### src/rtl/osd_candidate_generator.sv
// Streams base^pattern for every weight-1 then weight-2 error pattern, one per valid/ready transfer.
// Optional macro OSD_GEN_ORDER0_EN prepends the all-zero pattern (candidate equals base).
module osd_candidate_generator #(
   parameter int K         = 32,
   parameter int TOTAL     = K + K*(K-1)/2,
   parameter int IDX_WIDTH = $clog2(TOTAL+2)
) (
   input  logic                 clk,
   input  logic                 rst,
   input  logic                 start,
   input  logic                 abort,
   input  logic [K-1:0]         base_word,
   output logic                 out_valid,
   input  logic                 out_ready,
   output logic [K-1:0]         cand_out,
   output logic [K-1:0]         pattern_out,
   output logic [IDX_WIDTH-1:0] cand_idx,
   output logic                 cand_last,
   output logic                 busy,
   output logic                 done
);
   localparam int CW = $clog2(K) + 1;
   localparam logic [CW-1:0] I_LAST  = CW'(K-1);
   // Wraps for K=1, where ORD2 is never entered.
   localparam logic [CW-1:0] I2_LAST = CW'(K-2);
`ifdef OSD_GEN_ORDER0_EN
   localparam logic [IDX_WIDTH-1:0] IDX_LAST = IDX_WIDTH'(TOTAL);
`else
   localparam logic [IDX_WIDTH-1:0] IDX_LAST = IDX_WIDTH'(TOTAL-1);
`endif

   typedef enum logic [2:0] {IDLE, ORD0, ORD1, ORD2, FIN} state_t;

   state_t               state, state_nxt;
   logic [K-1:0]         base_q;
   logic [CW-1:0]        i_q, j_q;
   logic [IDX_WIDTH-1:0] idx_q;
   logic                 xfer;

   assign xfer = out_valid && out_ready;

   always_ff @(posedge clk) begin
      if (rst) state <= IDLE;
      else     state <= state_nxt;
   end

   always_comb begin
      state_nxt = state;
      case (state)
         IDLE: begin
            if (start) begin
`ifdef OSD_GEN_ORDER0_EN
               state_nxt = ORD0;
`else
               state_nxt = ORD1;
`endif
            end
         end
         ORD0: begin
            if (abort)     state_nxt = IDLE;
            else if (xfer) state_nxt = ORD1;
         end
         ORD1: begin
            if (abort)                          state_nxt = IDLE;
            else if (xfer && (i_q == I_LAST))   state_nxt = (K >= 2) ? ORD2 : FIN;
         end
         ORD2: begin
            if (abort) state_nxt = IDLE;
            else if (xfer && (i_q == I2_LAST) && (j_q == I_LAST)) state_nxt = FIN;
         end
         FIN:     state_nxt = IDLE;
         default: state_nxt = IDLE;
      endcase
   end

   // Pair (i,j) walks lexicographically; after (i,K-1) the next pair is (i+1,i+2).
   always_ff @(posedge clk) begin
      if (rst) begin
         base_q <= '0;
         i_q    <= '0;
         j_q    <= CW'(1);
         idx_q  <= '0;
      end else if ((state == IDLE) && start) begin
         base_q <= base_word;
         i_q    <= '0;
         j_q    <= CW'(1);
         idx_q  <= '0;
      end else if (xfer && !abort) begin
         idx_q <= idx_q + IDX_WIDTH'(1);
         case (state)
            ORD1: begin
               if (i_q == I_LAST) begin
                  i_q <= '0;
                  j_q <= CW'(1);
               end else begin
                  i_q <= i_q + CW'(1);
               end
            end
            ORD2: begin
               if (j_q == I_LAST) begin
                  i_q <= i_q + CW'(1);
                  j_q <= i_q + CW'(2);
               end else begin
                  j_q <= j_q + CW'(1);
               end
            end
            default: ;
         endcase
      end
   end

   always_comb begin
      out_valid   = 1'b0;
      busy        = 1'b0;
      done        = 1'b0;
      pattern_out = '0;
      case (state)
         ORD0: begin
            out_valid = 1'b1;
            busy      = 1'b1;
         end
         ORD1: begin
            out_valid   = 1'b1;
            busy        = 1'b1;
            pattern_out = K'(1) << i_q;
         end
         ORD2: begin
            out_valid   = 1'b1;
            busy        = 1'b1;
            pattern_out = (K'(1) << i_q) | (K'(1) << j_q);
         end
         FIN:     done = 1'b1;
         default: ;
      endcase
      cand_out  = out_valid ? (base_q ^ pattern_out) : '0;
      cand_idx  = out_valid ? idx_q : '0;
      cand_last = out_valid && (idx_q == IDX_LAST);
   end
endmodule

### config.mk
export PLATFORM = asap7
export DESIGN_NAME = osd_candidate_generator
export DESIGN_NICKNAME = d
export VERILOG_FILES = /design/src/rtl/osd_candidate_generator.sv
export SDC_FILE = /design/constraint.sdc
export NUM_CORES = 1
export LEC_CHECK = 0
export BUFFER_PORTS_ARGS = -buffer_cell BUFx2_ASAP7_75t_R
export CAP_MARGIN = 20
export CORE_MARGIN = 0.75
export CORE_UTILIZATION = 59
export CORNER = BC
export CTS_CLUSTER_DIAMETER = 25
export DETAILED_ROUTE_END_ITERATION = 12
export PLACE_DENSITY = 0.94
export SYNTH_ARGS = -nofsm -noshare
export SYNTH_HDL_FRONTEND = slang
export SYNTH_SLANG_ARGS = --single-unit
### constraint.sdc
# times in ps, capacitances in fF
create_clock -name clk -period 350 [get_ports clk]
set_input_delay 35 -clock clk [delete_from_list [all_inputs] [get_ports clk]]
set_output_delay 35 -clock clk [all_outputs]
set_load 2 [all_outputs]
==> summary.txt, run 1 <==
Worst setup path
  – Max incr delay on CP: 79 ps
  – CP Launch Type: flop
  – WS Path Type: flop to output pin
  – Crit-path cells: NAND2x1 -> INVx1 -> BUFx3 -> AND2x2 -> BUFx2
  – CP Data Required Time: 315 ps
  – Critical Path Sink Type: output pin
  – Arrival @ worst endpoint: 296 ps
  – R2R Setup Slk: 65 ps
  – Worst-path fanout max: 34
  – Slowest CP cell: DFFHQNx1

CTS
  – H-tree levels: 3
  – Clock Tree Buf Depth: 2
  – CTS tree: done
  – Post_cts resized: 0
  – Num CTS Buffers: 9
  – Postcts setup bufs: 0
  – Reg clk slew, reported paths: 25 ps
  – Hold-fix buffers, CTS: 0
  – CTS sink cnt: 57
  – Worst skew pair latency: 46 ps
  – CTS root buffer: BUFx2

Pwr
  – Internal: 531 uW
  – Reg power frac: 39.9%
  – Leak pwr: 44.6 nW
  – Clock power frac: 29.6%
  – Power Density: 11800 nW/um^2
  – Design Power: 772 uW
  – Combinational group share of total power: 30.5%
  – Switch Pwr: 241 uW
  – Switching share of total power: 31.2%
  – Maximum VDD drop: 4.14 mV

Synth
  – Simple-gate share of the synthesized area: 30.9%
  – Largest area contributor in the netlist: DFFHQNx1
  – Predominant post-synthesis flop cell: DFFHQNx1
  – Mapped cell area: 56.9 um^2
  – Top-count cell post-synth: DFFHQNx1
  – Avg Cell Area, Syn: 0.121 um^2
  – Yosys top cell area share: 29.2%
  – Largest family of logic cells by synthesized area: simple AND/OR/NAND/NOR gates
  – Area fraction in compound gates after synthesis: 19.8%
  – Ys Warns: 1
  – Post-synth ARST share: 0%
  – Cells after Synth: 469
  – Largest cells by area after synthesis: DFFHQNx1 29%, XNOR2x2 9.0%, AND2x2 8.5%
  – Seq/Total Area, Yosys: 29.2%
  – Syn Nets: 506
  – Synthesized-area fraction occupied by adder cells: 0%
  – Most frequent cells after synthesis: 57 x DFFHQNx1, 56 x BUFx2, 55 x AND2x2
  – Post-synthesis xor/xnor area fraction: 10.1%
  – Unique masters post-synth: 32
  – Synthesized flop and latch total: 57

Timing
  – Final worst clock skew: 4.52 ps
  – FMAX: 3.02 GHz
  – RSZ-0062 raised after global routing: no
  – Slew margin rel.: 67.5%
  – Tmin final: 331 ps
  – Fin Hold WS: 6.49 ps
  – Pins Over Slew Limit: 0
  – Final setup vio count: 0
  – Setup_tns: 0 ps
  – Least-Margin Pin Slew: 104 ps
  – Hold Vio Cnt, Final: 0
  – Final period utilization: 94.5%

Floorplanning
  – Die Width: 11.3 um
  – Die area: 128 um^2
  – IO Count: 115
  – Starting density of the core: 59.9%
  – Core footprint: 95.0 um^2
  – Row cnt: 36
  – Height of the die: 11.3 um

Drt
  – Via/cell ratio: 7.61
  – Wire length per cell: 2.04 um
  – Routed length on M2: 416 um
  – # DRC: 0
  – Vias: 4680
  – TritonRoute pass-1 iters: 4
  – Final antenna-violating net count: 0
  – Wire length on M4: 152 um
  – M3 wire length: 632 um
  – Iter 0 DRT Violations: 139
  – Final wirelength: 1260 um

Layout
  – Diode count: 0
  – Fillers: 458
  – Final core utilization: 68.6%
  – FF+latch area: 16.6 um^2
  – Area Overhead vs Synth: 14.5%
  – Area of the multi-input gates: 34.6 um^2
  – Final #Nets: 575
  – Fraction of layout instances using a drive strength above 1: 51.4%
  – Design area: 65.2 um^2

Status
  – Status: completed

Placement
  – Dpl hpwl: 947 um
  – GPL Wtd Cong: 0.599
  – IO Port Bufs: 114
  – DP Area: 63.2 um^2

Job
  – Max Cap Violations: 0

Global route
  – Vias in the first global route: 4430
  – Largest net degree at the start of global routing: 39
  – Overall Global Routing Usage: 12.1%
  – First-pass GRT wire length: 2010 um
  – Grt total ovfl: 0

Hold path
  – Hold WC Path Type: primary input to flop
[state kept, by name (all words and copies together) (netlist names)]
register	flops
base_q	32
i_q	6
idx_q	10
j_q	6
state	3
[through the flow]
step	cells	worst slack, ps
after floorplan	469	123
after global placement	599	79.5
after detailed placement	599	73.0
after CTS	615	28.7
after global routing	615	10.1
final	615	19.2
[worst paths after layout]
check / start / to / cells after the start
worst max-delay path: state[2] / cand_out[27] / 5
worst min-delay path: base_word[17] / base_q[17] / 2
worst max register to register: state[2] / i_q[5] / 5
worst min register to register: idx_q[9] / idx_q[9] / 2
[worst max-delay path: cells and delay by family, from the launching register on]
kind                   cells  cell delay (ps)
buffers and inverters      3               55
flip-flops                 1               79
AND/OR/NAND/NOR            2               98
[per-layer routing]
metal	vias up	GRT usage, %	part of all wire [%]
M5	0	3.64	4.4
M4	82	4.11	12
M7	-	0	0
M2	2419	25.5	33
M6	0	0	0
M1	1775	-	-
M3	404	25.5	50
[cells in the final DEF (no fill, tap or decap), types with 3 or more instances in the layout]
| cell type | Yosys | routed |
|---|---|---|
| XNOR2x2 | 32 | 32 |
| OA21x2 | 3 | 3 |
| OA211x2 | 34 | 34 |
| NAND2x1 | 45 | 45 |
| OR5x1 | 3 | 3 |
| AND2x2 | 55 | 55 |
| OR2x2 | 6 | 6 |
| XOR2x2 | 4 | 4 |
| OAI21x1 | 6 | 6 |
| AO32x1 | 35 | 35 |
| AND4x1 | 9 | 9 |
| BUFx3 | 3 | 4 |
| AOI21x1 | 3 | 3 |
| OR3x4 | 5 | 5 |
| AND5x1 | 7 | 7 |
| INVx1 | 25 | 25 |
| AO21x1 | 12 | 12 |
| BUFx2 | 56 | 124 |
| OR3x1 | 7 | 6 |
| DFFHQNx1 | 57 | 57 |
| AND3x1 | 23 | 23 |
| OR4x1 | 8 | 8 |
| NOR2x1 | 20 | 20 |
[layout make-up]
type | count | area share (%)
sequential | 57 | 25.5
clock buffer | 14 | 2.82
timing repair buffer | 118 | 13.3
tap | 72 | 3.22
clock inverter | 2 | 0.224
multi-input combinational | 326 | 53.2
inverter | 26 | 1.77
[cell families (layout without fill, tap and decap cells)]
kind of cell	after synthesis	count (layout)
xor gates and xnor gates	36	36
AOI/OAI and AO/OA	99	99
DFF	57	57
buffers and inverters	86	160
and+or+nand+nor	191	191
[power by group through the flow]
stage / Sequential (mW) / Combinational, mW / Clock [mW]
final: 0.308 / 0.236 / 0.229
after global routing: 0.309 / 0.245 / 0.236
after CTS: 0.308 / 0.235 / 0.228
after detailed placement: 0.317 / 0.234 / 0
after global placement: 0.317 / 0.230 / 0
after floorplan: 0.310 / 0.204 / 0
(Power assumes the default switching activity.)
==> inputs of run 2 (changes only) <==
--- a/config.mk
+++ b/config.mk
@@ -7,6 +7,7 @@
 export LEC_CHECK = 0
 export BUFFER_PORTS_ARGS = -buffer_cell BUFx2_ASAP7_75t_R
 export CAP_MARGIN = 20
+export CORE_ASPECT_RATIO = 1.5
 export CORE_MARGIN = 0.75
 export CORE_UTILIZATION = 59
 export CORNER = BC
==> run 2 against run 1 <==
Net effect: clock power is 14% higher; setup slack gained 24 ps; core utilization up 0.84 points; sequential cell count unchanged; die area up 0.47%; critical path depth unchanged; total power grew 4.8%; sequential power about the same; highest routed layer unchanged.
==> summary.txt, run 2 (synthesis gave the netlist of run 1 again) <==
Global route
  – Grt total ovfl: 0
  – Vias in the first global route: 4478
  – First-pass GRT wire length: 1980 um
  – Overall Global Routing Usage: 12.1%
  – Largest net degree at the start of global routing: 65

CTS
  – CTS root buffer: BUFx4
  – Hold-fix buffers, CTS: 0
  – CTS tree: done
  – Clock Tree Buf Depth: 2
  – Postcts setup bufs: 0
  – CTS sink cnt: 57
  – Reg clk slew, reported paths: 16 ps
  – H-tree levels: 3
  – Num CTS Buffers: 9
  – Worst skew pair latency: 46 ps
  – Post_cts resized: 0

Placement
  – GPL Wtd Cong: 0.589
  – Placed insts: 615
  – Dpl hpwl: 976 um
  – IO Port Bufs: 114

Timing
  – Final period utilization: 87.8%
  – Setup_tns: 0 ps
  – Final worst clock skew: 2.40 ps
  – FMAX: 3.26 GHz
  – Final setup vio count: 0
  – Fin Hold WS: 7.13 ps
  – RSZ-0062 raised after global routing: no
  – Least-Margin Pin Slew: 162 ps
  – Hold Vio Cnt, Final: 0
  – Slew margin rel.: 49.2%
  – Pins Over Slew Limit: 0
  – Tmin final: 307 ps

Floorplanning
  – IO Count: 115
  – Starting density of the core: 59.9%
  – Height of the die: 13.5 um
  – Die Width: 9.52 um
  – Row cnt: 44
  – Die area: 129 um^2
  – Core footprint: 94.9 um^2

Hold path
  – HP Start: base_word[0]
  – Hold WC Path Type: primary input to flop

Job
  – Max Cap Violations: 0

Drt
  – M3 wire length: 695 um
  – TritonRoute pass-1 iters: 4
  – Top routing layer in use: M5
  – Wire length per cell: 2.01 um
  – # DRC: 0
  – Vias: 4664
  – Final wirelength: 1270 um
  – Routed length on M2: 365 um
  – Via/cell ratio: 7.39
  – Final antenna-violating net count: 0
  – Iter 0 DRT Violations: 158
  – Wire length on M4: 136 um

Layout
  – Commonest non-fill, non-tap cell in the layout: BUFx2
  – Largest register FFs: 32
  – Top flop regs: base_q x32, idx_q x10
  – Final core utilization: 69.4%
  – Final non-filler cell total: 631
  – Most frequent cells in the layout: 115 x BUFx2, 57 x DFFHQNx1, 55 x AND2x2
  – Fillers: 447
  – Top reg by flops: base_q
  – Area Overhead vs Synth: 15.9%
  – Diode count: 0
  – Fraction of layout instances using a drive strength above 1: 51.4%
  – Final #Nets: 575

Pwr
  – Power Density: 12300 nW/um^2
  – Maximum VDD drop: 3.87 mV
  – Leak pwr: 44.9 nW

Worst setup path
  – Crit path max-delay family: flip-flops
  – Slowest CP cell: DFFHQNx1
  – Worst-path fanout max: 19
  – Reg2Reg Launch Point: state[2]
  – Arrival @ worst endpoint: 272 ps
  – CP Launch Type: flop
  – CP Launch Point: state[2]
  – WS Path Type: flop to output pin
  – Max incr delay on CP: 79 ps
  – Crit-path cells: AND4x1 -> AO32x1 -> XNOR2x2 -> AND2x2 -> BUFx2
  – Critical Path Sink Type: output pin
  – CP Data Required Time: 315 ps
  – Worst Path Buf+Inv: 1

Status
  – Status: completed
-- run 2: changes by cell type in the layout (fill, tap and decap cells not counted) --
cell	before	now
BUFx2	124	115
BUFx24	2	1
BUFx4	0	9
BUFx4f	2	0
BUFx12	0	3
-- run 2: stage by stage --
step	setup WS, ps	total power [mW]	instance area, um^2
5_1_grt	38.5	0.826	65.9
3_3_place_gp	93.2	0.551	63.6
2_1_floorplan	123	0.514	56.9
3_5_place_dp	86.3	0.554	63.6
4_1_cts	45.0	0.808	65.9
6_report	42.8	0.809	65.9
-- run 2: worst reg2reg max path: cells and delay by family (launching register included) --
family	cells	stage delay, ps
AO/OA/AOI/OAI	1	23
AND/OR/NAND/NOR	2	85
buffers and inverters	2	74
flip-flops	1	79
-- run 2: final cells by class --
cell class / count / area (um^2) / area share (%)
Clock buffer: 14 / 2.13 / 3.23
Sequential cell: 57 / 16.6 / 25.2
Timing Repair Buffer: 118 / 8.66 / 13.1
Tap cell: 88 / 2.57 / 3.89
Multi-Input combinational cell: 326 / 34.6 / 52.6
Clock inverter: 2 / 0.146 / 0.221
Inverter: 26 / 1.15 / 1.75
-- run 2: path summary, 6_finish.rpt --
kind,slack (ps),endpoint,cells after the start
worst max-delay path,43,cand_out[15],5
worst min-delay path,7,base_q[0],2
worst max register to register,79,base_q[16],5
worst min register to register,50,idx_q[9],2
-- run 2: metal layers --
| metal | track usage, % | vias to the layer above |
|---|---|---|
| M7 | 0 | - |
| M3 | 27.7 | 412 |
| M4 | 4.05 | 93 |
| M2 | 21.4 | 2384 |
| M1 | - | 1775 |
| M5 | 5.35 | 0 |
| M6 | 0 | 0 |
-- run 2: power breakdown --
group	total (mW)	internal (mW)	switching (mW)
sequential	0.309	0.283	0.0262
clock	0.260	0.163	0.0968
combinational	0.240	0.124	0.116
==> inputs of run 3 (changes only) <==
--- a/config.mk
+++ b/config.mk
@@ -7,13 +7,16 @@
 export LEC_CHECK = 0
 export BUFFER_PORTS_ARGS = -buffer_cell BUFx2_ASAP7_75t_R
 export CAP_MARGIN = 20
+export CELL_PAD_IN_SITES_DETAIL_PLACEMENT = 0
+export CELL_PAD_IN_SITES_GLOBAL_PLACEMENT = 1
 export CORE_ASPECT_RATIO = 1.5
 export CORE_MARGIN = 0.75
-export CORE_UTILIZATION = 59
+export CORE_UTILIZATION = 45
 export CORNER = BC
 export CTS_CLUSTER_DIAMETER = 25
 export DETAILED_ROUTE_END_ITERATION = 12
 export PLACE_DENSITY = 0.94
+export RECOVER_POWER = 25
 export SYNTH_ARGS = -nofsm -noshare
 export SYNTH_HDL_FRONTEND = slang
 export SYNTH_SLANG_ARGS = --single-unit
==> run 3 against run 2 <==
Net effect: critical endpoint is now cand_out[5]; core utilization fell by 15 points; sequential power barely moved; setup slack improved by 0.34 ps.
==> summary.txt, run 3 (synthesis gave the netlist of run 1 again) <==
Placement
  – Dpl hpwl: 1030 um
  – Placed insts: 628
  – GPL Wtd Cong: 0.587
  – IO Port Bufs: 114
  – DP Area: 64.1 um^2

Pwr
  – Leak pwr: 45.2 nW
  – Power Density: 12600 nW/um^2
  – Combinational group share of total power: 29.1%
  – Internal: 598 uW
  – Design Power: 838 uW
  – Clock power frac: 34.0%
  – Switch Pwr: 241 uW
  – Reg power frac: 36.9%
  – Switching share of total power: 28.7%
  – Maximum VDD drop: 3.47 mV

Drt
  – # DRC: 0
  – Vias: 4614
  – Via/cell ratio: 7.16
  – Wire length on M4: 109 um
  – M3 wire length: 708 um
  – Final antenna-violating net count: 0
  – TritonRoute pass-1 iters: 6
  – Iter 0 DRT Violations: 172
  – Routed length on M2: 408 um
  – Final wirelength: 1330 um
  – Wire length per cell: 2.06 um

Worst setup path
  – Arrival @ worst endpoint: 272 ps
  – R2R Setup Slk: 47 ps
  – Slowest CP cell: DFFHQNx1
  – Reg2Reg Launch Point: state[2]
  – WS Path Type: flop to output pin
  – CP Launch Type: flop
  – Worst-path fanout max: 19
  – Crit-path cells: AND4x1 -> AO32x1 -> XNOR2x2 -> AND2x2 -> BUFx2
  – Crit path max-delay family: flip-flops
  – Worst Path Buf+Inv: 1
  – Worst R2R End: base_q[9]
  – Reg2Reg Depth: 5
  – CP Data Required Time: 315 ps
  – Max incr delay on CP: 80 ps
  – Critical Path Sink Type: output pin

Hold path
  – Hold WC Path Type: primary input to flop
  – Hold path cells: 2
  – HP Start: base_word[0]
  – Hold EP: base_q[0]

Timing
  – Tmin final: 307 ps
  – Least-Margin Pin Slew: 216 ps
  – Final worst clock skew: 2.91 ps
  – Hold Vio Cnt, Final: 0
  – Pins Over Slew Limit: 0
  – Final setup vio count: 0
  – Final period utilization: 87.7%
  – Slew margin rel.: 32.4%
  – FMAX: 3.26 GHz
  – RSZ-0062 raised after global routing: no
  – Setup_tns: 0 ps

Global route
  – Vias in the first global route: 4428
  – First-pass GRT wire length: 2060 um
  – Largest net degree at the start of global routing: 65
  – Overall Global Routing Usage: 10.0%
  – Grt total ovfl: 0

CTS
  – Clock Tree Buf Depth: 2
  – CTS sink cnt: 57
  – Post_cts resized: 0
  – Postcts setup bufs: 0
  – H-tree levels: 3
  – Num CTS Buffers: 9
  – Hold-fix buffers, CTS: 0
  – Worst skew pair latency: 47 ps
  – CTS tree: done
  – CTS root buffer: BUFx4
  – Reg clk slew, reported paths: 16 ps

Floorplanning
  – Core footprint: 123 um^2
  – Die area: 163 um^2
  – IO Count: 115
  – Row cnt: 50
  – Starting density of the core: 46.2%
  – Height of the die: 15.3 um
  – Die Width: 10.7 um

Layout
  – Commonest non-fill, non-tap cell in the layout: BUFx2
  – Design area: 66.6 um^2
  – Most frequent cells in the layout: 117 x BUFx2, 57 x DFFHQNx1, 55 x AND2x2
  – Fraction of layout instances using a drive strength above 1: 51.3%
  – Diode count: 0
  – Final #Nets: 576
  – Fillers: 654
  – Final non-filler cell total: 644
  – Top reg by flops: base_q
  – Final core utilization: 54.0%
  – Largest register FFs: 32
  – Top flop regs: base_q x32, idx_q x10
  – Area Overhead vs Synth: 17.0%

Job
  – Max Cap Violations: 0

Status
  – Status: completed
[run 3: cell count changes in the layout (fill, tap and decap cells not counted)]
cell	delta
BUFx3	-1
BUFx24	+1
OR4x1	+1
BUFx4f	+1
OR4x2	-1
INVx3	-1
BUFx2	+2
BUFx12	-1
[run 3: through the flow]
stage               hold slack (ps)  setup WS, ps
floorplan                      41.7           123
global placement               49.0          88.1
detailed placement             50.5          86.1
CTS                            6.45          44.1
global route                   4.27          35.5
finish                         7.16          43.2
[run 3: routing by layer]
metal  track usage, %  up-vias  part of all wire [%]
M7                  0        -                     0
M6                  0        0                     0
M5               5.32        0                   7.5
M4               3.31      100                   8.2
M3               22.1      338                    53
M2               17.8     2399                    31
M1                  -     1777                     -
[run 3: layout make-up]
cell class / instances / area (um^2) / area share [%]
Inverter: 26 / 1.15 / 1.73
Multi-Input combinational cell: 326 / 34.6 / 52.0
Clock inverter: 1 / 0.0729 / 0.110
Timing Repair Buffer: 119 / 8.72 / 13.1
Tap cell: 100 / 2.92 / 4.38
Clock buffer: 15 / 2.45 / 3.68
Sequential cell: 57 / 16.6 / 25.0
[run 3: worst max-delay path by stage]
stage	slack, ps	cells after the start	to	start
global route	35	5	cand_out[11]	state[2]
CTS	44	5	cand_out[5]	state[2]
global placement	88	5	base_q[4]	state[2]
floorplan	123	7	cand_out[16]	state[0]
finish	43	5	cand_out[5]	state[2]
detailed placement	86	5	base_q[9]	state[2]
[run 3: power groups by stage]
stage                     combinational [mW]  sequential (mW)  clock (mW)
final                                  0.244            0.309       0.285
after CTS                              0.241            0.309       0.286
after global placement                 0.238            0.317           0
after detailed placement               0.240            0.317           0
after floorplan                        0.204            0.310           0
after global routing                   0.253            0.311       0.295
